The PDK used here is IHP SG13G2 with a modified .lib file: the timing, capacitance and power values were changed, while the .lef, .gds and wire RC files are unchanged. All results below are for the modified .lib, and differ from what the original PDK gives.

[src/rtl/bc_pkg.sv]
// rtl/bc_pkg.sv - shared types and constants for the bulls and cows engine
package bc_pkg;

    typedef enum logic [3:0] {
        P1_SETUP = 4'd0,
        P2_SETUP = 4'd1,
        P1_GUESS = 4'd2,
        P2_GUESS = 4'd3,
        CHECK    = 4'd4,
        SCORE    = 4'd5,
        RESULT   = 4'd6,
        WIN      = 4'd7,
        DRAW     = 4'd8
    } state_t;

    // Never a legal digit; marks "no digit selected".
    localparam int DIGIT_NULL = 15;

endpackage

[src/rtl/bulls_cows_game_n_if.sv]
// rtl/bulls_cows_game_n_if.sv - entry inputs and game status outputs of the engine
interface bulls_cows_game_n_if
    import bc_pkg::*;
#(
    parameter int N_DIGITS   = 4,
    parameter int DIGIT_W    = 4,
    parameter int MAX_ROUNDS = 10
);
    localparam int CW = $clog2(N_DIGITS + 1);
    localparam int RW = $clog2(MAX_ROUNDS + 1);

    logic                         confirma;
    logic [N_DIGITS*DIGIT_W-1:0]  SW;
    state_t                       state_o;
    logic                         player_o;
    logic [CW-1:0]                bulls_o;
    logic [CW-1:0]                cows_o;
    logic [RW-1:0]                round_o;
    logic                         err_o;
    logic                         winner_o;
    logic [2*N_DIGITS-1:0]        led_o;

    modport master (
        output confirma, SW,
        input  state_o, player_o, bulls_o, cows_o, round_o, err_o, winner_o, led_o
    );

    modport slave (
        input  confirma, SW,
        output state_o, player_o, bulls_o, cows_o, round_o, err_o, winner_o, led_o
    );

endinterface

[src/rtl/bc_digit_validator.sv]
// rtl/bc_digit_validator.sv - combinational check that all digits are distinct and in range
module bc_digit_validator #(
    parameter int N_DIGITS  = 4,
    parameter int DIGIT_W   = 4,
    parameter int MAX_DIGIT = 9
) (
    input  logic [N_DIGITS*DIGIT_W-1:0] digits,
    output logic                        valid
);

    always_comb begin
        valid = 1'b1;
        for (int i = 0; i < N_DIGITS; i++) begin
            if (int'(digits[i*DIGIT_W +: DIGIT_W]) > MAX_DIGIT) valid = 1'b0;
            for (int j = i + 1; j < N_DIGITS; j++) begin
                if (digits[i*DIGIT_W +: DIGIT_W] == digits[j*DIGIT_W +: DIGIT_W]) valid = 1'b0;
            end
        end
    end

endmodule

[src/rtl/bulls_cows_game_n.sv]
// rtl/bulls_cows_game_n.sv - two-player bulls and cows engine scoring one digit per clock
module bulls_cows_game_n
    import bc_pkg::*;
#(
    parameter int N_DIGITS   = 4,
    parameter int DIGIT_W    = 4,
    parameter int MAX_DIGIT  = 9,
    parameter int MAX_ROUNDS = 10
) (
    input  logic              clock,
    input  logic              reset,
    bulls_cows_game_n_if.slave bus
);

    localparam int SW_W = N_DIGITS * DIGIT_W;
    localparam int CW   = $clog2(N_DIGITS + 1);
    localparam int RW   = $clog2(MAX_ROUNDS + 1);
    localparam int IW   = (N_DIGITS > 1) ? $clog2(N_DIGITS) : 1;
    localparam logic [CW-1:0] CW_MAX   = CW'(N_DIGITS);
    localparam logic [RW-1:0] RW_MAX   = RW'(MAX_ROUNDS);
    localparam logic [RW-1:0] RW_LAST  = RW'(MAX_ROUNDS - 1);
    localparam logic [IW-1:0] IDX_LAST = IW'(N_DIGITS - 1);

    state_t                state, state_n, ret_state;
    logic                  cfm_q, cfm_edge;
    logic [SW_W-1:0]       secret1, secret2, guess, entry, target;
    logic                  entry_ok;
    logic                  player, err, winner;
    logic [CW-1:0]         bulls, cows, bacc, cacc, bulls_n, cows_n;
    logic [RW-1:0]         rounds;
    logic [IW-1:0]         idx;
    logic [2*N_DIGITS-1:0] led, led_n;
    logic [DIGIT_W-1:0]    cur_g;
    logic                  is_bull, is_cow;

    assign cfm_edge = bus.confirma & ~cfm_q;
    assign target   = player ? secret1 : secret2;

    always_comb begin
        case (ret_state)
            P1_SETUP: entry = secret1;
            P2_SETUP: entry = secret2;
            default:  entry = guess;
        endcase
    end

    bc_digit_validator #(
        .N_DIGITS (N_DIGITS),
        .DIGIT_W  (DIGIT_W),
        .MAX_DIGIT(MAX_DIGIT)
    ) u_validator (
        .digits(entry),
        .valid (entry_ok)
    );

    // One guess digit per cycle against the whole secret; distinct digits mean at most one hit.
    always_comb begin
        cur_g = DIGIT_W'(DIGIT_NULL);
        for (int i = 0; i < N_DIGITS; i++) begin
            if (idx == IW'(i)) cur_g = guess[i*DIGIT_W +: DIGIT_W];
        end
        is_bull = 1'b0;
        is_cow  = 1'b0;
        for (int j = 0; j < N_DIGITS; j++) begin
            if (cur_g == target[j*DIGIT_W +: DIGIT_W]) begin
                if (idx == IW'(j)) is_bull = 1'b1;
                else               is_cow  = 1'b1;
            end
        end
        bulls_n = bacc;
        cows_n  = cacc;
        if (is_bull && bacc < CW_MAX) bulls_n = bacc + CW'(1);
        if (is_cow  && cacc < CW_MAX) cows_n  = cacc + CW'(1);
        led_n = '0;
        for (int i = 0; i < N_DIGITS; i++) begin
            led_n[i]            = (CW'(i) < bulls_n);
            led_n[N_DIGITS + i] = (CW'(i) < cows_n);
        end
    end

    always_comb begin
        state_n = state;
        case (state)
            P1_SETUP, P2_SETUP, P1_GUESS, P2_GUESS: if (cfm_edge) state_n = CHECK;
            CHECK: begin
                if (!entry_ok)                 state_n = ret_state;
                else if (ret_state == P1_SETUP) state_n = P2_SETUP;
                else if (ret_state == P2_SETUP) state_n = P1_GUESS;
                else                            state_n = SCORE;
            end
            SCORE: if (idx == IDX_LAST) state_n = RESULT;
            RESULT: begin
                if (cfm_edge) begin
                    if (bulls == CW_MAX)      state_n = WIN;
                    else if (!player)         state_n = P2_GUESS;
                    else if (rounds >= RW_LAST) state_n = DRAW;
                    else                      state_n = P1_GUESS;
                end
            end
            WIN:     if (cfm_edge) state_n = P1_SETUP;
            DRAW:    state_n = DRAW;
            default: state_n = P1_SETUP;
        endcase
    end

    always_ff @(posedge clock or posedge reset) begin
        if (reset) state <= P1_SETUP;
        else       state <= state_n;
    end

    // cfm_q resets high so a button held through reset needs a release before it counts.
    always_ff @(posedge clock or posedge reset) begin
        if (reset) begin
            cfm_q     <= 1'b1;
            secret1   <= '0;
            secret2   <= '0;
            guess     <= '0;
            ret_state <= P1_SETUP;
            player    <= 1'b0;
            err       <= 1'b0;
            winner    <= 1'b0;
            bulls     <= '0;
            cows      <= '0;
            bacc      <= '0;
            cacc      <= '0;
            rounds    <= '0;
            idx       <= '0;
            led       <= '0;
        end else begin
            cfm_q <= bus.confirma;
            case (state)
                P1_SETUP, P2_SETUP, P1_GUESS, P2_GUESS: begin
                    if (cfm_edge) begin
                        case (state)
                            P1_SETUP: secret1 <= bus.SW;
                            P2_SETUP: secret2 <= bus.SW;
                            default:  guess   <= bus.SW;
                        endcase
                        ret_state <= state;
                        err       <= 1'b0;
                    end
                end
                CHECK: begin
                    if (!entry_ok) begin
                        err <= 1'b1;
                    end else begin
                        idx  <= '0;
                        bacc <= '0;
                        cacc <= '0;
                    end
                end
                SCORE: begin
                    bacc <= bulls_n;
                    cacc <= cows_n;
                    if (idx != IDX_LAST) begin
                        idx <= idx + IW'(1);
                    end else begin
                        bulls <= bulls_n;
                        cows  <= cows_n;
                        led   <= led_n;
                    end
                end
                RESULT: begin
                    if (cfm_edge) begin
                        if (bulls == CW_MAX) begin
                            winner <= player;
                        end else if (!player) begin
                            player <= 1'b1;
                        end else begin
                            if (rounds < RW_MAX) rounds <= rounds + RW'(1);
                            if (rounds < RW_LAST) player <= 1'b0;
                        end
                    end
                end
                WIN: begin
                    if (cfm_edge) begin
                        secret1   <= '0;
                        secret2   <= '0;
                        guess     <= '0;
                        ret_state <= P1_SETUP;
                        player    <= 1'b0;
                        err       <= 1'b0;
                        winner    <= 1'b0;
                        bulls     <= '0;
                        cows      <= '0;
                        bacc      <= '0;
                        cacc      <= '0;
                        rounds    <= '0;
                        idx       <= '0;
                        led       <= '0;
                    end
                end
                default: ;
            endcase
        end
    end

    assign bus.state_o  = state;
    assign bus.player_o = player;
    assign bus.bulls_o  = bulls;
    assign bus.cows_o   = cows;
    assign bus.round_o  = rounds;
    assign bus.err_o    = err;
    assign bus.winner_o = winner;
    assign bus.led_o    = led;

endmodule
[src/flat_wrapper.sv]
// flat-port wrapper written by rule: the top's interface ports become plain ports
module bulls_cows_game_n_flat import bc_pkg::*;
#(
    parameter int N_DIGITS   = 4,
    parameter int DIGIT_W    = 4,
    parameter int MAX_DIGIT  = 9,
    parameter int MAX_ROUNDS = 10
)
  (clock, reset, bus_confirma, bus_SW, bus_state_o, bus_player_o, bus_bulls_o, bus_cows_o, bus_round_o, bus_err_o, bus_winner_o, bus_led_o);
  bulls_cows_game_n_if #(.N_DIGITS(N_DIGITS), .DIGIT_W(DIGIT_W), .MAX_ROUNDS(MAX_ROUNDS)) bus_i ();
  input  logic clock;
  input  logic reset;
  input wire logic [$bits(bus_i.confirma)-1:0] bus_confirma;
  input wire logic [$bits(bus_i.SW)-1:0] bus_SW;
  output wire logic [$bits(bus_i.state_o)-1:0] bus_state_o;
  output wire logic [$bits(bus_i.player_o)-1:0] bus_player_o;
  output wire logic [$bits(bus_i.bulls_o)-1:0] bus_bulls_o;
  output wire logic [$bits(bus_i.cows_o)-1:0] bus_cows_o;
  output wire logic [$bits(bus_i.round_o)-1:0] bus_round_o;
  output wire logic [$bits(bus_i.err_o)-1:0] bus_err_o;
  output wire logic [$bits(bus_i.winner_o)-1:0] bus_winner_o;
  output wire logic [$bits(bus_i.led_o)-1:0] bus_led_o;
  assign bus_i.confirma = bus_confirma;
  assign bus_i.SW = bus_SW;
  assign bus_state_o = bus_i.state_o;
  assign bus_player_o = bus_i.player_o;
  assign bus_bulls_o = bus_i.bulls_o;
  assign bus_cows_o = bus_i.cows_o;
  assign bus_round_o = bus_i.round_o;
  assign bus_err_o = bus_i.err_o;
  assign bus_winner_o = bus_i.winner_o;
  assign bus_led_o = bus_i.led_o;
  bulls_cows_game_n #(.N_DIGITS(N_DIGITS), .DIGIT_W(DIGIT_W), .MAX_DIGIT(MAX_DIGIT), .MAX_ROUNDS(MAX_ROUNDS)) u_core (.clock(clock), .reset(reset), .bus(bus_i));
endmodule
[config.mk]
export PLATFORM = ihp-sg13g2
export DESIGN_NAME = bulls_cows_game_n_flat
export DESIGN_NICKNAME = d
export VERILOG_FILES = /design/src/rtl/bc_pkg.sv /design/src/rtl/bulls_cows_game_n_if.sv /design/src/rtl/bc_digit_validator.sv /design/src/rtl/bulls_cows_game_n.sv /design/src/flat_wrapper.sv
export SDC_FILE = /design/constraint.sdc
export NUM_CORES = 1
export LEC_CHECK = 0
export BUFFER_PORTS_ARGS = -buffer_cell sg13g2_buf_2
export CORE_MARGIN = 25
export CORE_UTILIZATION = 55
export DETAILED_ROUTE_END_ITERATION = 8
export LIB_FILES = /design/modified/sg13g2_stdcell_typ_1p20V_25C.lib
export MAX_ROUTING_LAYER = Metal4
export PLACE_DENSITY = 0.74
export SETUP_SLACK_MARGIN = 0.1
export SYNTH_ARGS = -nofsm -noshare
export SYNTH_HDL_FRONTEND = slang
export SYNTH_SLANG_ARGS = --single-unit
[constraint.sdc]
create_clock -name clock -period 4.8 [get_ports clock]
set_input_delay 0.24 -clock clock [delete_from_list [all_inputs] [get_ports clock]]
set_output_delay 0.24 -clock clock [all_outputs]
set_load 0.005 [all_outputs]
[ihp-sg13g2_excerpts/config.mk]
# From ihp-sg13g2/config.mk (excerpt)
# A value set with ?= is a default, which the design's own settings replace.
export DONT_USE_CELLS += \
sg13g2_lgcp_1 \
sg13g2_sighold \
sg13g2_slgcp_1 \
sg13g2_dfrbp_2
export CORE_MARGIN ?= 17.5
export PLACE_DENSITY ?= 0.65
export MIN_ROUTING_LAYER    ?= Metal2
export MAX_ROUTING_LAYER    ?= Metal5
[ihp-sg13g2_excerpts/tech.lef]
# From ihp-sg13g2/lef/sg13g2_tech.lef (excerpt)
LAYER Metal2
  TYPE ROUTING ;
  DIRECTION VERTICAL ;
  PITCH 0.48 ;
  WIDTH 0.20 ;
END Metal2
LAYER Metal3
  TYPE ROUTING ;
  DIRECTION HORIZONTAL ;
  PITCH 0.42 ;
  WIDTH 0.20 ;
END Metal3
LAYER Metal4
  TYPE ROUTING ;
  DIRECTION VERTICAL ;
  PITCH 0.48 ;
  WIDTH 0.20 ;
END Metal4
LAYER Metal5
  TYPE ROUTING ;
  DIRECTION HORIZONTAL ;
  PITCH 0.42 ;
  WIDTH 0.20 ;
END Metal5
# From ihp-sg13g2/lef/sg13g2_stdcell.lef (excerpt)
SITE CoreSite
  CLASS CORE ;
  SIZE 0.48 BY 3.78 ;
END CoreSite
[ihp-sg13g2_excerpts/setRC.tcl]
# From ihp-sg13g2/setRC.tcl (excerpt)
# kohm/um and pF/um, for estimates until the routed wires are extracted.
set_layer_rc -layer Metal2 -resistance 2.53519E-03 -capacitance 1.69121E-04
set_layer_rc -layer Metal3 -resistance 1.54329E-03 -capacitance 1.82832E-04
set_layer_rc -layer Metal4 -resistance 6.31424E-04 -capacitance 1.66454E-04
set_layer_rc -layer Metal5 -resistance 6.84051E-04 -capacitance 8.57431E-05
set_wire_rc -signal -resistance 2.07259E-03 -capacitance 1.73072E-04
set_wire_rc -clock -resistance 2.48603E-03 -capacitance 1.44812E-04
[ihp-sg13g2_excerpts/modified/cells.lib]
/* modified .lib: these are not the original PDK's values */
/* Excerpt of the modified library that the flow read. It holds, for a selection of cell families,
   the type with the most instances after synthesis (run 1). It also covers part of the worst setup
   path after synthesis (run 1). Delay tables are given for some arcs of that path, cut to the rows
   and columns near its slews and loads. Of an arc's conditions, only those that set its delay on
   the path are kept. The other tables are samples, cut to their first index points. Other cells,
   attributes and tables are omitted. */
/* /design/modified/sg13g2_stdcell_typ_1p20V_25C.lib (modified) */
library (sg13g2_stdcell_typ_1p20V_25C) {
  delay_model : table_lookup;
  capacitive_load_unit (1,pf);
  leakage_power_unit : "1pW";
  time_unit : "1ns";
  voltage_unit : "1V";
  nom_voltage : 1.2;
  power_lut_template (POWER_7x7ds1) {
    variable_1 : input_transition_time;
    variable_2 : total_output_net_capacitance;
  }
  lu_table_template (TIMING_DELAY_7x7ds1) {
    variable_1 : input_net_transition;
    variable_2 : total_output_net_capacitance;
  }
  power_lut_template (passive_POWER_7x1ds1) {
    variable_1 : input_transition_time;
  }
  cell (sg13g2_a21o_1) {
    area : 12.7008;
    pin (X) {
      direction : "output";
      function : "((A1*A2)+B1)";
      max_capacitance : 0.3;
      timing () {
        related_pin : "B1";
        timing_sense : positive_unate;
        timing_type : combinational;
        when : "(A1 * !A2)";
        cell_fall (TIMING_DELAY_7x7ds1) {
          index_1 ("0.0186, 0.0966, 0.174");
          index_2 ("0.001, 0.0234, 0.039");
          values ( \
            "0.069408, 0.11916, 0.14684", \
            "0.0943635, 0.144402, 0.172327", \
            "0.112542, 0.16375, 0.191823" \
          );
        }
      }
    }
    pin (A1) {
      direction : "input";
      capacitance : 0.00317957;
    }
    pin (A2) {
      direction : "input";
      capacitance : 0.00328459;
    }
    pin (B1) {
      direction : "input";
      capacitance : 0.00307901;
    }
  }
  cell (sg13g2_a21oi_1) {
    area : 9.072;
    cell_leakage_power : 69.831;
    pin (Y) {
      direction : "output";
      function : "!((A1*A2)+B1)";
      max_capacitance : 0.3;
    }
    pin (A1) {
      direction : "input";
      capacitance : 0.00352629;
    }
    pin (A2) {
      direction : "input";
      capacitance : 0.0035679;
    }
    pin (B1) {
      direction : "input";
      capacitance : 0.0033676;
    }
  }
  cell (sg13g2_and2_1) {
    area : 9.072;
    cell_leakage_power : 104.584;
    pin (X) {
      direction : "output";
      function : "(A*B)";
      max_capacitance : 0.3;
    }
    pin (A) {
      direction : "input";
      capacitance : 0.0019832;
    }
    pin (B) {
      direction : "input";
      capacitance : 0.00197817;
    }
  }
  cell (sg13g2_and2_2) {
    area : 10.8864;
    pin (X) {
      direction : "output";
      function : "(A*B)";
      max_capacitance : 0.6;
      timing () {
        related_pin : "B";
        timing_sense : positive_unate;
        timing_type : combinational;
        cell_rise (TIMING_DELAY_7x7ds1) {
          index_1 ("0.0186, 0.0966, 0.174");
          index_2 ("0.001, 0.0468");
          values ( \
            "0.0639225, 0.121521", \
            "0.0887896, 0.146911", \
            "0.10701, 0.16643" \
          );
        }
      }
    }
    pin (A) {
      direction : "input";
      capacitance : 0.00198014;
    }
    pin (B) {
      direction : "input";
      capacitance : 0.00199151;
    }
  }
  cell (sg13g2_buf_1) {
    area : 7.2576;
    cell_leakage_power : 84.9441;
    pin (X) {
      direction : "output";
      function : "A";
      max_capacitance : 0.3;
    }
    pin (A) {
      direction : "input";
      capacitance : 0.00226339;
    }
  }
  cell (sg13g2_buf_16) {
    area : 45.36;
    pin (X) {
      direction : "output";
      function : "A";
      max_capacitance : 4.8;
      timing () {
        related_pin : "A";
        timing_sense : positive_unate;
        timing_type : combinational;
        cell_rise (TIMING_DELAY_7x7ds1) {
          index_1 ("0.0186, 0.0966");
          index_2 ("0.001, 0.3744, 0.624");
          values ( \
            "0.0761187, 0.176721, 0.236644", \
            "0.12731, 0.229535, 0.289332" \
          );
        }
      }
    }
    pin (A) {
      direction : "input";
      capacitance : 0.0170499;
    }
  }
  cell (sg13g2_dfrbpq_1) {
    area : 48.9888;
    cell_leakage_power : 372.677;
    pin (Q) {
      direction : "output";
      function : "IQ";
      max_capacitance : 0.3;
      timing () {
        related_pin : "CLK";
        timing_sense : non_unate;
        timing_type : rising_edge;
        cell_rise (TIMING_DELAY_7x7ds1) {
          index_1 ("0.0186, 0.0966");
          index_2 ("0.0234, 0.039");
          values ( \
            "0.166167, 0.198654", \
            "0.194776, 0.227351" \
          );
        }
      }
    }
    pin (CLK) {
      direction : "input";
      capacitance : 0.00229883;
      internal_power () {
        rise_power (passive_POWER_7x1ds1) {
          index_1 ("0.0186, 0.0966, 0.174");
          values ( \
            "0.0166807, 0.0160974, 0.0161372" \
          );
        }
      }
    }
    pin (D) {
      direction : "input";
      capacitance : 0.00117828;
    }
    pin (RESET_B) {
      direction : "input";
      capacitance : 0.00422193;
    }
    ff (IQ,IQN) {
      clear : "RESET_B'";
      clocked_on : "CLK";
      next_state : "D";
    }
  }
  cell (sg13g2_inv_1) {
    area : 5.4432;
    cell_leakage_power : 25.2013;
    pin (Y) {
      direction : "output";
      function : "!(A)";
      max_capacitance : 0.3;
      timing () {
        related_pin : "A";
        timing_sense : negative_unate;
        timing_type : combinational;
        cell_rise (TIMING_DELAY_7x7ds1) {
          index_1 ("0.0186, 0.0966");
          index_2 ("0.001, 0.0234, 0.039");
          values ( \
            "0.0187139, 0.0772562, 0.116605", \
            "0.0362484, 0.115915, 0.156831" \
          );
        }
      }
    }
    pin (A) {
      direction : "input";
      capacitance : 0.00295347;
    }
  }
  cell (sg13g2_mux2_1) {
    area : 18.144;
    cell_leakage_power : 177.364;
    pin (X) {
      direction : "output";
      function : "(!S*A0)+(S*A1)";
      max_capacitance : 0.3;
      internal_power () {
        related_pin : "S";
        rise_power (POWER_7x7ds1) {
          index_1 ("0.0186, 0.0966");
          index_2 ("0.001, 0.0234");
          values ( \
            "0.0111644, 0.0116326", \
            "0.0110521, 0.0114965" \
          );
        }
      }
    }
    pin (A0) {
      direction : "input";
      capacitance : 0.00239127;
    }
    pin (A1) {
      direction : "input";
      capacitance : 0.00248076;
    }
    pin (S) {
      direction : "input";
      capacitance : 0.00434327;
    }
  }
  cell (sg13g2_mux4_1) {
    area : 38.1024;
    pin (X) {
      direction : "output";
      function : "(A0*(!S0*!S1))+(A1*(S0*!S1))+(A2*(!S0*S1))+(A3*(S0*S1))";
      max_capacitance : 0.3;
      timing () {
        related_pin : "A2";
        timing_sense : positive_unate;
        timing_type : combinational;
        cell_rise (TIMING_DELAY_7x7ds1) {
          index_1 ("0.0966, 0.174");
          index_2 ("0.001, 0.0234");
          values ( \
            "0.211664, 0.308515", \
            "0.245618, 0.343684" \
          );
        }
      }
    }
    pin (A0) {
      direction : "input";
      capacitance : 0.00239286;
    }
    pin (A1) {
      direction : "input";
      capacitance : 0.00237338;
    }
    pin (A2) {
      direction : "input";
      capacitance : 0.0023917;
    }
    pin (A3) {
      direction : "input";
      capacitance : 0.00244482;
    }
    pin (S0) {
      direction : "input";
      capacitance : 0.00709395;
    }
    pin (S1) {
      direction : "input";
      capacitance : 0.00431552;
    }
  }
  cell (sg13g2_nand2_1) {
    area : 7.2576;
    cell_leakage_power : 51.1847;
    pin (Y) {
      direction : "output";
      function : "!(A*B)";
      max_capacitance : 0.3;
      timing () {
        related_pin : "A";
        timing_sense : negative_unate;
        timing_type : combinational;
        cell_rise (TIMING_DELAY_7x7ds1) {
          index_1 ("0.0186, 0.0966, 0.174");
          index_2 ("0.001, 0.0234");
          values ( \
            "0.0179472, 0.0686196", \
            "0.0345274, 0.102315", \
            "0.0428016, 0.129013" \
          );
        }
      }
    }
    pin (A) {
      direction : "input";
      capacitance : 0.00294365;
    }
    pin (B) {
      direction : "input";
      capacitance : 0.00303768;
    }
  }
  cell (sg13g2_nor2_1) {
    area : 7.2576;
    cell_leakage_power : 36.4863;
    pin (Y) {
      direction : "output";
      function : "!(A+B)";
      max_capacitance : 0.3;
    }
    pin (A) {
      direction : "input";
      capacitance : 0.00237173;
    }
    pin (B) {
      direction : "input";
      capacitance : 0.00227687;
    }
  }
  cell (sg13g2_nor2b_2) {
    area : 12.7008;
    pin (Y) {
      direction : "output";
      function : "!(A+!B_N)";
      max_capacitance : 0.6;
      timing () {
        related_pin : "B_N";
        timing_sense : positive_unate;
        timing_type : combinational;
        cell_rise (TIMING_DELAY_7x7ds1) {
          index_1 ("0.0186, 0.0966, 0.174");
          index_2 ("0.001, 0.0468, 0.078");
          values ( \
            "0.0746294, 0.203283, 0.288591", \
            "0.110755, 0.239521, 0.325099", \
            "0.134739, 0.264258, 0.349803" \
          );
        }
      }
    }
    pin (A) {
      direction : "input";
      capacitance : 0.00442389;
    }
    pin (B_N) {
      direction : "input";
      capacitance : 0.00209077;
    }
  }
  cell (sg13g2_o21ai_1) {
    area : 9.072;
    cell_leakage_power : 82.316;
    pin (Y) {
      direction : "output";
      function : "!((A1+A2)*B1)";
      max_capacitance : 0.3;
      timing () {
        related_pin : "A1";
        timing_sense : negative_unate;
        timing_type : combinational;
        cell_rise (TIMING_DELAY_7x7ds1) {
          index_1 ("0.0186, 0.0966");
          index_2 ("0.001, 0.0234");
          values ( \
            "0.0528048, 0.176665", \
            "0.0753252, 0.202265" \
          );
        }
      }
    }
    pin (A1) {
      direction : "input";
      capacitance : 0.00259609;
    }
    pin (A2) {
      direction : "input";
      capacitance : 0.00257226;
    }
    pin (B1) {
      direction : "input";
      capacitance : 0.00247142;
    }
  }
  cell (sg13g2_or2_1) {
    area : 9.072;
    cell_leakage_power : 80.4265;
    pin (X) {
      direction : "output";
      function : "(A+B)";
      max_capacitance : 0.3;
      timing () {
        related_pin : "A";
        timing_sense : positive_unate;
        timing_type : combinational;
        cell_rise (TIMING_DELAY_7x7ds1) {
          index_1 ("0.0186, 0.0966");
          index_2 ("0.001, 0.0234, 0.039");
          values ( \
            "0.0563667, 0.122341, 0.165774", \
            "0.0935304, 0.160028, 0.203514" \
          );
        }
      }
    }
    pin (A) {
      direction : "input";
      capacitance : 0.002765;
    }
    pin (B) {
      direction : "input";
      capacitance : 0.00257277;
    }
  }
  cell (sg13g2_xor2_1) {
    area : 14.5152;
    cell_leakage_power : 85.0158;
    pin (X) {
      direction : "output";
      function : "(A^B)";
      max_capacitance : 0.3;
      timing () {
        related_pin : "A";
        timing_sense : positive_unate;
        timing_type : combinational;
        when : "!B";
        cell_fall (TIMING_DELAY_7x7ds1) {
          index_1 ("0.0186, 0.0966");
          index_2 ("0.001, 0.0234");
          values ( \
            "0.124473, 0.21185", \
            "0.165546, 0.254363" \
          );
        }
      }
      internal_power () {
        related_pin : "B";
        rise_power (POWER_7x7ds1) {
          index_1 ("0.0186, 0.0966");
          index_2 ("0.001, 0.0234, 0.039");
          values ( \
            "0.00742155, 0.00698425, 0.00675817", \
            "0.00669373, 0.00663575, 0.00648968" \
          );
        }
      }
    }
    pin (A) {
      direction : "input";
      capacitance : 0.00626234;
    }
    pin (B) {
      direction : "input";
      capacitance : 0.00559781;
    }
  }
}
The following results are with the modified .lib, not the original.
After elaboration in Yosys (flattened, before gate mapping)
Index checks and enable logic that the tools add are counted.

Add/sub/neg operators: 4. $lt $le $gt $ge: 17. Eq/ne operators: 40. Multiplexer cells: 88. Bitwise operators: 2. Reduce and logical (&&, ||, !) cells: 25.

Operator list (count): 16-bit two-way mux (8); 16-bit case mux with 2 select lines (4); 4-bit two-way mux (18); 4-bit equality test (10); 1-bit two-way mux (34); 4-bit AND reduction (7); 2-bit by 1-bit != test with 1-bit output (second input constant) (12); 4-bit case mux with 6 select lines (1); 3-bit two-way mux (7); 3-bit case mux with 3 select lines (2); 4-bit by 3-bit equality test with 1-bit output (second input constant) (4); 4-bit greater-than comparator (second input constant) (4); 8-bit two-way mux (2); 4-bit case mux with 2 select lines (2); 8-bit case mux with 2 select lines (1); 1-bit by 3-bit less-than comparator with 1-bit output (first input constant) (4); 2-bit by 3-bit less-than comparator with 1-bit output (first input constant) (4); 3-bit case mux with 2 select lines (2); 3-bit AND reduction (4); 2-bit != test (second input constant) (5); 4-bit by 1-bit equality test with 1-bit output (second input constant) (2); 4-bit by 2-bit equality test with 1-bit output (second input constant) (2); 4-bit zero test (2); 4-bit less-than comparator (second input constant) (2); other kinds (22) (33).

Register bits: 86. Input port bits: 19. Output and inout bits: 25. Logic and storage cells: 192.

Depth between registers and ports, before layout
Gate-level depths: netlist (run 1).

Depth after elaboration: 18. Gate-level depth with buffers: 10. Mapped depth without buffers: 8.

Cells and area by module
Synthesis (run 1) repeated with hierarchy kept, for this count alone.

Cells, all modules: 587. Area, all modules: 9109.8 um2.

Modules (own cells, without submodules): bulls_cows_game_n (times used 1, cells each 550, area each 8616.3 um2, sequential area each 4115.1 um2); bc_digit_validator (times used 1, cells each 37, area each 493.5 um2, sequential area each 0.0 um2).

Least setup slack after synthesis (run 1)
OpenSTA, ideal clock, no wires.

Kind: reg-to-reg. From: register u_core.idx[0]. To: register u_core.bacc[1]. Setup time: 0.088 ns. Arrival: 1.715 ns. Required time: 4.712 ns. Path slack: 2.998 ns. Cell stages (with the launch flop): 11. Buffers on the path: 2. Clock period less this slack: 1.802 ns. Cell sequence: dfrbpq_1 > buf_16 > mux4_1 > buf_4 > xor2_1 > nor4_2 > mux4_1 > and2_2 > nor2b_2 > mux2_1 > a21o_1.

Longest elaborated chain between the ends: 16. Elaborated cells between the ends (all ways): 23. Classes of those cells: 7 x eq/ne; 14 x mux; 2 x reduce/logical.

RTL lines: start, declared (RTL line bulls_cows_game_n.sv:31) `logic [IW-1:0] idx;`; start signal, assigned (RTL line bulls_cows_game_n.sv:156) `idx <= idx + IW'(1);`; 2-bit zero test (RTL line bulls_cows_game_n.sv:60, bulls_cows_game_n.sv:66); 4-bit two-way mux (4 in series) (RTL line bulls_cows_game_n.sv:60) `if (idx == IW'(i)) cur_g = guess[i*DIGIT_W +: DIGIT_W];`; 4-bit equality test (RTL line bulls_cows_game_n.sv:65) `if (cur_g == target[j*DIGIT_W +: DIGIT_W]) begin`; 1-bit two-way mux (RTL line bulls_cows_game_n.sv:65); 1-bit two-way mux (RTL line bulls_cows_game_n.sv:66) `if (idx == IW'(j)) is_bull = 1'b1;`; 1-bit two-way mux (RTL line bulls_cows_game_n.sv:65); 1-bit two-way mux (RTL line bulls_cows_game_n.sv:66); 1-bit two-way mux (RTL line bulls_cows_game_n.sv:65); 1-bit two-way mux (RTL line bulls_cows_game_n.sv:66); 1-bit two-way mux * (RTL line bulls_cows_game_n.sv:65); 1-bit logical AND * (RTL line bulls_cows_game_n.sv:72) `if (is_bull && bacc < CW_MAX) bulls_n = bacc + CW'(1);`; 3-bit two-way mux * (RTL line bulls_cows_game_n.sv:72); 3-bit case mux with 3 select lines * (RTL line bulls_cows_game_n.sv:131) `case (state)`; end signal, assigned (RTL line bulls_cows_game_n.sv:153) `bacc <= bulls_n;`; end, declared (RTL line bulls_cows_game_n.sv:29) `logic [CW-1:0] bulls, cows, bacc, cacc, bulls_n, cows_n;`.

Every way passes the cells marked *; elsewhere a longest branch is shown, timed or not. A chain may end at the register's enable or synchronous reset.

Final worst setup path (run 1)
From: register u_core.player (netlist: u_core.bus.player_o). To: register u_core.bacc[1].

Longest elaborated chain between the ends: 12. Elaborated cells between the ends (all ways): 15. Classes of those cells: 4 x eq/ne; 10 x mux; 1 x reduce/logical.

RTL lines: start, declared (RTL line bulls_cows_game_n.sv:28) `logic player, err, winner;`; start signal, assigned (RTL line bulls_cows_game_n.sv:119) `player <= 1'b0;`; start signal, assigned (RTL line bulls_cows_game_n.sv:168) `player <= 1'b1;`; start signal, assigned (RTL line bulls_cows_game_n.sv:171) `if (rounds < RW_LAST) player <= 1'b0;`; 16-bit two-way mux * (RTL line bulls_cows_game_n.sv:37) `assign target = player ? secret1 : secret2;`; 4-bit equality test (RTL line bulls_cows_game_n.sv:65); 1-bit two-way mux (RTL line bulls_cows_game_n.sv:65); 1-bit two-way mux (RTL line bulls_cows_game_n.sv:66); 1-bit two-way mux (RTL line bulls_cows_game_n.sv:65); 1-bit two-way mux (RTL line bulls_cows_game_n.sv:66); 1-bit two-way mux (RTL line bulls_cows_game_n.sv:65); 1-bit two-way mux (RTL line bulls_cows_game_n.sv:66); 1-bit two-way mux * (RTL line bulls_cows_game_n.sv:65); 1-bit logical AND * (RTL line bulls_cows_game_n.sv:72); 3-bit two-way mux * (RTL line bulls_cows_game_n.sv:72); 3-bit case mux with 3 select lines * (RTL line bulls_cows_game_n.sv:131).

Marked as above.

Cells and area after synthesis (run 1), for the excerpt's cell types
Cells by type: dfrbpq_1 (count 84, area 4115.1 um2); mux2_1 (count 76, area 1378.9 um2); xor2_1 (count 51, area 740.3 um2); o21ai_1 (count 47, area 426.4 um2); buf_1 (count 45, area 326.6 um2); nand2_1 (count 31, area 225.0 um2); nor2_1 (count 22, area 159.7 um2); a21oi_1 (count 20, area 181.4 um2); and2_1 (count 16, area 145.2 um2); inv_1 (count 14, area 76.2 um2); a21o_1 (count 13, area 165.1 um2); or2_1 (count 7, area 63.5 um2); mux4_1 (count 5, area 190.5 um2); nor2b_2 (count 2, area 25.4 um2); buf_16 (count 1, area 45.4 um2); and2_2 (count 1, area 10.9 um2); other types (20) (count 166, area 1984.5 um2); all cells (count 601, area 10260.0 um2).

Slew, load and delay along the worst setup path after synthesis (run 1)
OpenSTA, ideal clock, no wires.

Kind: reg-to-reg. Clock arrival at the launching flip-flop: 0.0000 ns.

Arc by arc: dfrbpq_1 (timing arc CLK->Q, edges rise->rise, input transition 0.0000 ns, load capacitance 0.0258 pF, arc delay 0.1643 ns, output arrival 0.1643 ns); buf_16 (timing arc A->X, edges rise->rise, input transition 0.0845 ns, load capacitance 0.0459 pF, arc delay 0.1316 ns, output arrival 0.2960 ns); mux4_1 (timing arc S0->X, edges rise->fall, input transition 0.0384 ns, load capacitance 0.0036 pF, arc delay 0.2569 ns, output arrival 0.5529 ns); buf_4 (timing arc A->X, edges fall->fall, input transition 0.0482 ns, load capacitance 0.0248 pF, arc delay 0.1268 ns, output arrival 0.6797 ns); xor2_1 (timing arc A->X, edges fall->fall, input transition 0.0470 ns, load capacitance 0.0045 pF, arc delay 0.1530 ns, output arrival 0.8327 ns); nor4_2 (timing arc B->Y, edges fall->rise, input transition 0.0756 ns, load capacitance 0.0094 pF, arc delay 0.1666 ns, output arrival 0.9993 ns); mux4_1 (timing arc A2->X, edges rise->rise, input transition 0.1368 ns, load capacitance 0.0068 pF, arc delay 0.2545 ns, output arrival 1.2538 ns); and2_2 (timing arc B->X, edges rise->rise, input transition 0.0605 ns, load capacitance 0.0065 pF, arc delay 0.0842 ns, output arrival 1.3380 ns); nor2b_2 (timing arc B_N->Y, edges rise->rise, input transition 0.0251 ns, load capacitance 0.0100 pF, arc delay 0.1028 ns, output arrival 1.4408 ns); mux2_1 (timing arc S->X, edges rise->fall, input transition 0.0628 ns, load capacitance 0.0030 pF, arc delay 0.1961 ns, output arrival 1.6369 ns); a21o_1 (timing arc B1->X, edges fall->fall, input transition 0.0428 ns, load capacitance 0.0012 pF, arc delay 0.0776 ns, output arrival 1.7145 ns).

Arrival: 1.7145 ns. Required time: 4.7124 ns. Path slack: 2.9978 ns.

The following results are with the modified .lib, not the original.
==> run_results.csv, run 1 <==
group,metric,value,unit
clocking,cts-root-to-sink-buffers,2,
global_route,number_of_global_route_vias_before_repair,4573,
power_and_ir_drop,internal_power_summed_over_all_cells,0.00305,W
routing,routed-via-count,4354,
logic_synthesis,dominantRegCellSynth,"sg13g2_dfrbpq_1",
logic_synthesis,syn_nets,620,
cells_and_area,synthToLayoutAreaGrowth,4.07,%
clocking,cts_sinks,84,
logic_synthesis,synth_seq_area_share,40.1,%
routing,remaining_drc_errors,0,
floorplan,row_count,35,
cells_and_area,fillCellCount,919,
sta,fanout_violations,1,
power_and_ir_drop,combPwrFrac,32.5,%
routing,maxUsedRoutingLayer,"Metal4",
logic_synthesis,synth-compound-area-share,9.37,%
routing,drt-wirelength-per-cell,31.0,µm
global_route,grt_overflow,0,
logic_synthesis,dominant_combinational_cell_family_by_area_after_synthesis,"multiplexers",
clocking,cts_max_level,4,
logic_synthesis,synth.cells.most_frequent,"sg13g2_dfrbpq_1 (84), sg13g2_mux2_1 (76), sg13g2_xor2_1 (51), sg13g2_o21ai_1 (47), sg13g2_buf_1 (45)",
logic_synthesis,ys_types,36,
power_and_ir_drop,design_power_total,0.00414,W
logic_synthesis,postSynthAreaPerCell,17.1,µm²
sta,rsz0062_at_grt,"false",
floorplan,ios,44,
cells_and_area,final-seq-area,4120,µm²
clocking,cts_root_buf,"sg13g2_buf_4",
critical_path,arrival,2.69,ns
flow_run,maxCapViolCount,0,
critical_path,crit_required,5.20,ns
status,status,"finished, violations left",
sta,max_slew.worst_pin.slew,0.498,ns
logic_synthesis,post_synth_mux_area_share,15.3,%
logic_synthesis,synth_area_leaders,"sg13g2_dfrbpq_1 (40%), sg13g2_mux2_1 (13%), sg13g2_xor2_1 (7.2%), sg13g2_xnor2_1 (5.2%), sg13g2_o21ai_1 (4.2%)",
logic_synthesis,synth_seq_cells,84,
logic_synthesis,synth_area,10300,µm²
global_route,grtUsageTotal,10.8,%
cells_and_area,multiInputGateArea,5330,µm²
routing,routed_wirelength,19.7,mm
sta,fin_worst_skew,0.00592,ns
routing,ant_nets,0,
clocking,clk_pin_slew_worst_paths,0.05,ns
logic_synthesis,synth.largest_area_cell,"sg13g2_dfrbpq_1",
floorplan,die-area,34800,µm²
sta,headroom_to_the_max_slew_limit,80.1,%
power_and_ir_drop,power-per-cell-area,388,nW/µm²
placed_design,buffer_ports.inserted,43,
cells_and_area,drive_above_1_share,10.9,%
critical_path,worstSetupPathType,"reg -> reg",
routing,detail_route.iter0.violations,220,
sta,maxClockFrequency,435,MHz
logic_synthesis,synthesis.yosys.warnings,1,
global_route,antenna_found_initial,0,
critical_path,critPathCaptureType,"register",
floorplan,die-height,187,µm
routing,metal3WireLength,8.96,mm
power_and_ir_drop,vdd_ir_drop_max,0.00771,V
power_and_ir_drop,clock_power_share,10.7,%
power_and_ir_drop,power.static_leakage,260,nW
floorplan,tap-cell-count,0,
sta,final.period_utilization,47.9,%
sta,final_count_of_negative_setup_slack_endpoints,0,
placed_design,place_congestion,0.604,
logic_synthesis,synth-xor-area-share,12.4,%
logic_synthesis,most_frequent_cell_after_synthesis,"sg13g2_dfrbpq_1",
clocking,clk_latency,0.48,ns
status,violations,"fanout limit",
sta,timing_hold_violations_final,0,
power_and_ir_drop,netSwitchingFraction,26.2,%
sta,slew_viol_final,0,
clocking,cts-buffers-inserted,17,
power_and_ir_drop,switchingPower,0.00109,W
routing,metal2_length,9.61,mm
cells_and_area,antenna_cells,0,
critical_path,critical_path.max_fanout,8,
global_route,grt_first_pass_wirelength,30.9,mm
clocking,cts.repair_timing.setup_buffer_count,0,
sta,finalCriticalPeriod,2.30,ns
routing,detail_route.first_pass.iterations,4,
logic_synthesis,synth_simple_gate_area_share,14.8,%
cells_and_area,fin_nets,644,
routing,vias_per_cell,6.86,
min_path,min_path_type,"in -> async",
clocking,tritoncts,"done",
floorplan,floorplan.initialDensity,57.1,%
logic_synthesis,post-synth-top-area-fraction,40.1,%
placed_design,dpl.cell_count,605,
global_route,grt_start_max_net_pins,17,
placed_design,dp.final_hpwl,15.1,mm
power_and_ir_drop,power.sequential.fraction,56.8,%
sta,timing.setup.tns,0,ns
cells_and_area,post_layout_nonfiller_instances,635,
logic_synthesis,synthCells,601,
floorplan,die_w,187,µm
critical_path,worstSetupStartpointType,"register",
floorplan,fp.coreArea,18000,µm²
routing,wl_metal4,1.12,mm
## through the flow
step / area (µm²) / setup WS [ns] / hold WS [ns] / utilization, %
2_1_floorplan: 10300 / 3.00 / 0.197 / -
3_3_place_gp: 10200 / 2.65 / 0.199 / 56.7
3_5_place_dp: 10200 / 2.54 / 0.202 / 56.7
4_1_cts: 10700 / 2.53 / 0.0468 / 59.4
5_1_grt: 10700 / 2.36 / 0.0399 / 59.4
6_report: 10700 / 2.50 / 0.0632 / 59.4
## power by group through the flow
stage	Clock (W)	Combinational [W]	Sequential, W
after floorplan	0	0.00138	0.00209
after global routing	0.000478	0.00146	0.00238
after detailed placement	0	0.00132	0.00237
after global placement	0	0.00128	0.00236
after CTS	0.000447	0.00133	0.00234
final	0.000443	0.00134	0.00235
## routing by layer
| metal | vias up | track usage [%] |
|---|---|---|
| Metal4 | 0 | 0.677 |
| Metal2 | 2051 | 18.4 |
| Metal5 | - | - |
| Metal3 | 134 | 12.9 |
| Metal1 | 2169 | - |
## area by class of cell
type / instances / area share (%)
Sequential cell: 84 / 38.5
Inverter: 14 / 0.714
Multi-Input combinational cell: 426 / 49.9
Timing Repair Buffer: 82 / 6.39
Clock buffer: 29 / 4.49
## cells in the final DEF (no fill, tap or decap), drive strengths merged, types with 20 or more instances in the layout
| cell type | n |
|---|---|
| nor2 | 23 |
| dfrbpq | 84 |
| xnor2 | 37 |
| nand2 | 31 |
| buf | 110 |
| nor2b | 23 |
| o21ai | 47 |
| a21oi | 20 |
| mux2 | 76 |
| xor2 | 51 |
## logic make-up after synthesis
| family | Yosys count |
|---|---|
| AO/OA/AOI/OAI | 96 |
| multiplexers | 81 |
| XOR/XNOR | 88 |
| flip-flops | 84 |
| buffers and inverters | 91 |
| AND/OR/NAND/NOR | 161 |
## path summary, 6_finish.rpt
check | startpoint | to | slack [ns] | cells after the start
max in group asynchronous | reset | u_core.secret1[5] | 3.50 | 6
hold reg to reg | u_core.bus.led_o[5] | u_core.bus.led_o[5] | 0.21 | 2
min in group clock | bus_SW[11] | u_core.secret1[11] | 0.08 | 3
setup / recovery | u_core.bus.player_o | u_core.bacc[1] | 2.50 | 10
setup reg to reg | u_core.bus.player_o | u_core.bacc[1] | 2.50 | 10
hold / removal | reset | u_core.bus.state_o[0] | 0.06 | 2
## critical path, cell delays in order (launching register included)
cell	delay (ns)
sg13g2_dfrbpq_1	0.18
sg13g2_buf_1	0.27
sg13g2_buf_1	0.32
sg13g2_mux2_1	0.27
sg13g2_xor2_1	0.17
sg13g2_nor4_2	0.21
sg13g2_mux4_1	0.28
sg13g2_and2_2	0.10
sg13g2_nor2b_2	0.12
sg13g2_mux2_1	0.21
sg13g2_a21o_1	0.08
## flip-flops by register name, summed over array words and instances (netlist names)
signal	count
u_core.bus.bulls_o	2
u_core.ret_state	4
u_core.bus.round_o	4
u_core.guess	16
u_core.cfm_q	1
u_core.bus.state_o	4
u_core.bus.winner_o	1
u_core.bus.err_o	1
u_core.cacc	3
u_core.bus.cows_o	2
u_core.bus.player_o	1
u_core.secret1	16
u_core.secret2	16
u_core.idx	2
u_core.bus.led_o	8
u_core.bacc	3
## what timing repair did
| item | 4_1_cts | 5_1_grt |
|---|---|---|
| gates resized for setup | 0 | 0 |
| hold buffers | 1 | 0 |
| hold endpoints to repair | 1 | 0 |
Power figures use the tool's default switching activity.
==> run 2: changes to the inputs <==
ABC_AREA = 1   (was not set)
PLACE_DENSITY = 0.77   (was 0.74)
clock period = 2 ns   (was 4.8 ns; I/O delays follow)
The following results are with the modified .lib, not the original.
==> run 2 against run 1 <==
The flow still finishes with violations (fanout limit). Area after synthesis is 3.8% lower. Largest cell class unchanged. Die area is 2.8% lower. Clock skew is 0.0088 ns higher. Power up 140%. Critical path type unchanged. Worst hold slack improved by 0.020 ns. Critical endpoint is now u_core.bus.led_o[1]. Count of clock-buffer cells in the layout is the same. Register-to-register slack got worse by 2.2 ns. Routed wire length rose by 0.51%.
==> run_results.csv, run 2 <==
group,metric,value,unit
logic_synthesis,synth_seq_cells,84,
min_path,min_path_type,"in -> async",
logic_synthesis,synthesis.yosys.warnings,1,
clocking,clk_pin_slew_worst_paths,0.05,ns
logic_synthesis,postSynthAreaPerCell,12.9,µm²
routing,routed-via-count,5194,
logic_synthesis,dominantRegCellSynth,"sg13g2_dfrbpq_1",
power_and_ir_drop,power.static_leakage,242,nW
critical_path,arrival,2.11,ns
cells_and_area,antenna_cells,0,
critical_path,critPathSlowestCell,"sg13g2_buf_1",
clocking,cts_repair_resize_count,0,
logic_synthesis,syn_nets,786,
sta,finalCriticalPeriod,1.73,ns
global_route,grtUsageTotal,11.1,%
placed_design,buffer_ports.inserted,43,
critical_path,critical_path.max_fanout,8,
floorplan,die_w,184,µm
cells_and_area,top_regs,"u_core.guess: 16 flops, u_core.secret1: 16 flops, u_core.secret2: 16 flops",
floorplan,ios,44,
floorplan,fp.coreArea,17700,µm²
cells_and_area,fillCellCount,957,
routing,routed_wirelength,19.8,mm
routing,metal3WireLength,8.61,mm
sta,rsz0062_at_grt,"false",
sta,headroom_to_the_max_slew_limit,86.0,%
critical_path,critical_path.cell_chain,"buf_1, buf_1, nand2_1, o21ai_1, nand3_1, nand2_1, nand2_1, nor3_1, nor2_1, nand2_2, nand3_1, nand2_1, nand2_2, a21oi_1, nand2_1",
critical_path,reg2reg_depth,15,
routing,detail_route.first_pass.iterations,5,
sta,fin_hold_ws,0.0833,ns
clocking,cts_hold_repair.buffers,17,
logic_synthesis,synth_area_leaders,"sg13g2_dfrbpq_1 (42%), sg13g2_nand2_1 (18%), sg13g2_o21ai_1 (7.5%), sg13g2_nor2_1 (4.8%), sg13g2_inv_1 (4.4%)",
floorplan,die-height,184,µm
global_route,grt_start_max_net_pins,17,
critical_path,critical_path.most_common_cell,"sg13g2_nand2_1",
global_route,grt_overflow,0,
logic_synthesis,synth.cells.most_frequent,"sg13g2_nand2_1 (241), sg13g2_dfrbpq_1 (84), sg13g2_o21ai_1 (82), sg13g2_inv_1 (80), sg13g2_nor2_1 (65)",
global_route,antenna_found_initial,0,
critical_path,worstSetupStartpointType,"register",
cells_and_area,fin_nets,878,
sta,maxClockFrequency,579,MHz
sta,max_slew.worst_pin.slew,0.350,ns
global_route,number_of_global_route_vias_before_repair,5039,
critical_path,crit_required,2.39,ns
status,status,"finished, violations left",
critical_path,worst_path_largest_cell_delay,0.31,ns
sta,fanout_violations,1,
critical_path,setup.reg_to_reg.worst_slack,0.27,ns
clocking,clk_latency,0.47,ns
status,violations,"fanout limit",
clocking,cts_max_level,4,
routing,detail_route.iter0.violations,294,
clocking,tritoncts,"done",
sta,timing.setup.tns,0,ns
logic_synthesis,post-synth-top-area-fraction,41.7,%
floorplan,row_count,35,
cells_and_area,mostFrequentLayoutCell,"sg13g2_nand2_1",
floorplan,tap-cell-count,0,
floorplan,floorplan.initialDensity,55.9,%
logic_synthesis,ys_types,32,
routing,remaining_drc_errors,0,
cells_and_area,most-common-layout-cells,"sg13g2_nand2_1 (241), sg13g2_dfrbpq_1 (84), sg13g2_o21ai_1 (82), sg13g2_inv_1 (80), sg13g2_nor2_1 (65)",
sta,final_count_of_negative_setup_slack_endpoints,0,
routing,metal2_length,10.2,mm
power_and_ir_drop,vdd_ir_drop_max,0.0141,V
critical_path,crit_path_start,"u_core.bus.player_o",
clocking,cts.repair_timing.setup_buffer_count,0,
clocking,cts-buffers-inserted,17,
cells_and_area,drive_above_1_share,13.1,%
logic_synthesis,synthCells,767,
routing,wl_metal4,994,µm
sta,timing_hold_violations_final,0,
cells_and_area,synthToLayoutAreaGrowth,10.7,%
sta,final.period_utilization,86.3,%
logic_synthesis,synth_area,9870,µm²
clocking,cts_sinks,84,
floorplan,die-area,33800,µm²
critical_path,r2r-end,"u_core.bus.led_o[1]",
placed_design,place_congestion,0.630,
clocking,cts-root-to-sink-buffers,2,
logic_synthesis,synth_seq_area_share,41.7,%
routing,vias_per_cell,5.98,
logic_synthesis,most_frequent_cell_after_synthesis,"sg13g2_nand2_1",
placed_design,dp.final_hpwl,15.9,mm
power_and_ir_drop,power-per-cell-area,919,nW/µm²
global_route,grt_first_pass_wirelength,31.8,mm
critical_path,critPathCaptureType,"register",
critical_path,worstSetupPathType,"reg -> reg",
sta,slew_viol_final,0,
clocking,cts_root_buf,"sg13g2_buf_4",
critical_path,worstReg2RegStart,"u_core.bus.player_o",
routing,ant_nets,0,
critical_path,timing.critical_path.to,"u_core.bus.led_o[1]",
routing,drt-wirelength-per-cell,22.8,µm
logic_synthesis,synth.largest_area_cell,"sg13g2_dfrbpq_1",
flow_run,maxCapViolCount,0,
sta,fin_worst_skew,0.0147,ns
-- run 2: kinds of logic after synthesis --
kind of cell / after synthesis / share of synthesized area, %
compound gates: 109 / 10.4
xor+xnor: 2 / 0.294
buf+inv: 119 / 9.23
flops: 84 / 41.7
mux: 13 / 2.39
simple gates: 440 / 36.0
-- run 2: worst min-delay path by stage --
stage / cells past startpoint / endpoint / start / slack, ns
6_report: 3 / u_core.bus.led_o[1] / reset / 0.08
5_1_grt: 3 / u_core.bus.led_o[1] / reset / 0.08
4_1_cts: 3 / u_core.bus.led_o[1] / reset / 0.06
3_5_place_dp: 2 / u_core.bus.cows_o[0] / u_core.bus.cows_o[0] / 0.22
3_3_place_gp: 2 / u_core.bus.led_o[1] / u_core.bus.led_o[1] / 0.21
2_1_floorplan: 1 / u_core.cfm_q / bus_confirma / 0.14
-- run 2: layout make-up --
cell class / count / area [µm²] / share of cell area (%)
sequential: 84 / 4120 / 37.7
timing repair buffer: 99 / 951 / 8.71
inverter: 93 / 533 / 4.89
clock buffer: 29 / 479 / 4.39
multi-input combinational: 564 / 4840 / 44.3
-- run 2: critical path, delay by kind of cell (launching register included) --
| kind | cells | cell delay [ns] |
|---|---|---|
| and+or+nand+nor | 11 | 0.72 |
| AOI/OAI and AO/OA | 2 | 0.14 |
| buffers and inverters | 2 | 0.55 |
| DFF | 1 | 0.21 |
-- run 2: per-stage QoR --
| stage | total power [W] | util (%) | worst slack, ns | cell area (µm²) | std cells |
|---|---|---|---|---|---|
| after floorplan | 0.00807 | - | 0.685 | 9870 | 767 |
| after global placement | 0.00879 | 57.6 | 0.413 | 10200 | 823 |
| after detailed placement | 0.00895 | 57.6 | 0.339 | 10200 | 823 |
| after CTS | 0.0100 | 61.8 | 0.319 | 10900 | 869 |
| after global routing | 0.0106 | 61.8 | 0.177 | 10900 | 869 |
| final | 0.0100 | 61.8 | 0.273 | 10900 | 869 |
-- run 2: metal layers --
| metal | up-vias | global-route usage [%] | part of all wire [%] |
|---|---|---|---|
| Metal1 | 2666 | - | - |
| Metal2 | 2374 | 20.5 | 52 |
| Metal3 | 154 | 12.2 | 43 |
| Metal4 | 0 | 0.292 | 5.0 |
| Metal5 | - | - | 0 |
-- run 2: report_power, final --
| group | total [W] | switching [W] | internal [W] |
|---|---|---|---|
| logic | 0.00398 | 0.00243 | 0.00155 |
| clock network | 0.00106 | 0.000424 | 0.000637 |
| registers | 0.00499 | 0.000277 | 0.00472 |
==> run 3: changes to the inputs <==
BUFFER_PORTS_ARGS = -buffer_cell sg13g2_buf_4   (was -buffer_cell sg13g2_buf_2)
The following results are with the modified .lib, not the original.
==> run 3 against run 2 <==
The flow still finishes with violations (fanout limit). Global-route usage is 0.40 points higher. Non-clock buffer count rose by 1. Power rose by 0.56%. Critical path depth down 6. Flip-flop and latch count is the same.
==> run_results.csv, run 3 (same netlist as run 2, synthesis figures left out) <==
group,metric,value,unit
power_and_ir_drop,vdd_ir_drop_max,0.0159,V
routing,remaining_drc_errors,0,
routing,routed_wirelength,20.2,mm
critical_path,worstSetupStartpointType,"register",
clocking,cts_max_level,4,
sta,fanout_violations,1,
clocking,cts-buffers-inserted,17,
cells_and_area,top_regs,"u_core.guess: 16 flops, u_core.secret1: 16 flops, u_core.secret2: 16 flops",
sta,max_slew.worst_pin.slew,0.342,ns
routing,vias_per_cell,5.94,
min_path,min_path_type,"reg -> reg",
sta,timing.setup.tns,0,ns
placed_design,dpl_worst_slack,0.275,ns
critical_path,critPathSlowestCell,"sg13g2_buf_1",
sta,worst_slack,0.291,ns
global_route,number_of_global_route_vias_before_repair,5149,
critical_path,cp_num_buf_inv,3,
sta,headroom_to_the_max_slew_limit,86.4,%
floorplan,tap-cell-count,0,
critical_path,worstSetupPathType,"reg -> reg",
global_route,antenna_found_initial,0,
sta,timing_hold_violations_final,0,
clocking,clk_latency,0.48,ns
critical_path,worst_path_largest_cell_delay,0.36,ns
critical_path,setup.reg_to_reg.worst_slack,0.29,ns
critical_path,critical_path.most_common_cell,"sg13g2_inv_2",
routing,detail_route.first_pass.iterations,5,
sta,final.period_utilization,85.4,%
routing,drt-wirelength-per-cell,23.3,µm
sta,fin_worst_skew,0.00616,ns
routing,metal3WireLength,8.97,mm
floorplan,die_w,184,µm
floorplan,floorplan.initialDensity,55.9,%
power_and_ir_drop,power-per-cell-area,902,nW/µm²
critical_path,timing.critical_path.to,"u_core.secret1[13]",
global_route,grt_start_max_net_pins,17,
global_route,grtUsageTotal,11.5,%
critical_path,critical_path.cell_chain,"nor2b_1, inv_2, nor2_1, inv_2, nor2_2, o21ai_1, a21oi_2, buf_1, mux2_1",
placed_design,dp.final_hpwl,16.3,mm
routing,routed-via-count,5164,
cells_and_area,multiInputGateArea,4840,µm²
critical_path,critical_path_depth,9,
placed_design,buffer_ports.inserted,43,
critical_path,crit_required,2.39,ns
critical_path,worstReg2RegStart,"u_core.bus.state_o[2]",
sta,finalCriticalPeriod,1.71,ns
critical_path,critical_path.max_fanout,8,
clocking,tritoncts,"done",
cells_and_area,antenna_cells,0,
sta,maxClockFrequency,585,MHz
cells_and_area,mostFrequentLayoutCell,"sg13g2_nand2_1",
critical_path,crit_path_start,"u_core.bus.state_o[2]",
sta,rsz0062_at_grt,"false",
cells_and_area,final-seq-area,4120,µm²
status,violations,"fanout limit",
floorplan,die-height,184,µm
flow_run,maxCapViolCount,0,
floorplan,fp.coreArea,17700,µm²
sta,final_count_of_negative_setup_slack_endpoints,0,
clocking,cts_sinks,84,
critical_path,r2r-end,"u_core.secret1[13]",
floorplan,row_count,35,
cells_and_area,fillCellCount,943,
placed_design,place_congestion,0.620,
critical_path,reg2reg_depth,9,
floorplan,ios,44,
floorplan,die-area,33800,µm²
cells_and_area,most-common-layout-cells,"sg13g2_nand2_1 (241), sg13g2_dfrbpq_1 (84), sg13g2_o21ai_1 (82), sg13g2_inv_1 (80), sg13g2_nor2_1 (65)",
status,status,"finished, violations left",
cells_and_area,fin_nets,879,
critical_path,arrival,2.10,ns
sta,slew_viol_final,0,
cells_and_area,drive_above_1_share,13.3,%
routing,metal2_length,10.4,mm
routing,detail_route.iter0.violations,325,
critical_path,crit_family,"buffers and inverters",
cells_and_area,synthToLayoutAreaGrowth,13.4,%
global_route,grt_overflow,0,
critical_path,critPathCaptureType,"register",
clocking,cts_repair_resize_count,0,
global_route,grt_first_pass_wirelength,32.5,mm
power_and_ir_drop,power.static_leakage,240,nW
clocking,clk_pin_slew_worst_paths,0.05,ns
routing,wl_metal4,903,µm
clocking,cts-root-to-sink-buffers,2,
routing,ant_nets,0,
clocking,cts_root_buf,"sg13g2_buf_4",
## run 3: cell types whose count changed in the layout (fill, tap and decap cells not counted), sizes merged
| cell | delta |
|---|---|
| dlygate4sd3 | +1 |
## run 3: power by group
group	internal [W]	total (W)	switching [W]
clock	0.000638	0.00107	0.000429
sequential	0.00472	0.00503	0.000310
combinational	0.00161	0.00400	0.00239
total	0.00696	0.0101	0.00313
## run 3: worst min-delay path by stage
stage | from | endpoint | slack, ns | cells past startpoint
2_1_floorplan | bus_confirma | u_core.cfm_q | 0.14 | 1
3_3_place_gp | u_core.bus.led_o[1] | u_core.bus.led_o[1] | 0.21 | 2
3_5_place_dp | u_core.bus.led_o[5] | u_core.bus.led_o[5] | 0.22 | 2
4_1_cts | u_core.bus.led_o[5] | u_core.bus.led_o[5] | 0.23 | 2
5_1_grt | u_core.bus.led_o[5] | u_core.bus.led_o[5] | 0.24 | 2
6_report | u_core.bus.led_o[5] | u_core.bus.led_o[5] | 0.23 | 2
## run 3: what timing repair did
item                      in CTS  in global routing
hold endpoints to repair      58                  0
setup buffers                  0                  0
hold buffers                  18                  0
## run 3: final cells by class
cell class / count / area share [%]
Multi-Input combinational cell: 564 / 43.3
Timing Repair Buffer: 100 / 10.9
Clock buffer: 29 / 4.28
Sequential cell: 84 / 36.8
Inverter: 93 / 4.77
## run 3: worst min-delay path, cell delays in order, from the launching register on
cell,delay (ns)
sg13g2_dfrbpq_1,0.14
sg13g2_nand2_1,0.03
sg13g2_nand2_1,0.04
## run 3: through the flow
step / cell area [µm²] / util [%] / power [W] / hold WS, ns / cells
2_1_floorplan: 9870 / - / 0.00807 / 0.140 / 767
3_3_place_gp: 10400 / 59.0 / 0.00888 / 0.214 / 823
3_5_place_dp: 10400 / 59.0 / 0.00900 / 0.216 / 823
4_1_cts: 11200 / 63.4 / 0.0101 / 0.230 / 870
5_1_grt: 11200 / 63.4 / 0.0107 / 0.238 / 870
6_report: 11200 / 63.4 / 0.0101 / 0.228 / 870
## run 3: layer usage
| layer | GRT usage, % | up-vias | part of all wire, % |
|---|---|---|---|
| Metal1 | - | 2674 | - |
| Metal5 | - | - | 0 |
| Metal3 | 12.9 | 161 | 44 |
| Metal2 | 21.2 | 2329 | 51 |
| Metal4 | 0 | 0 | 4.5 |
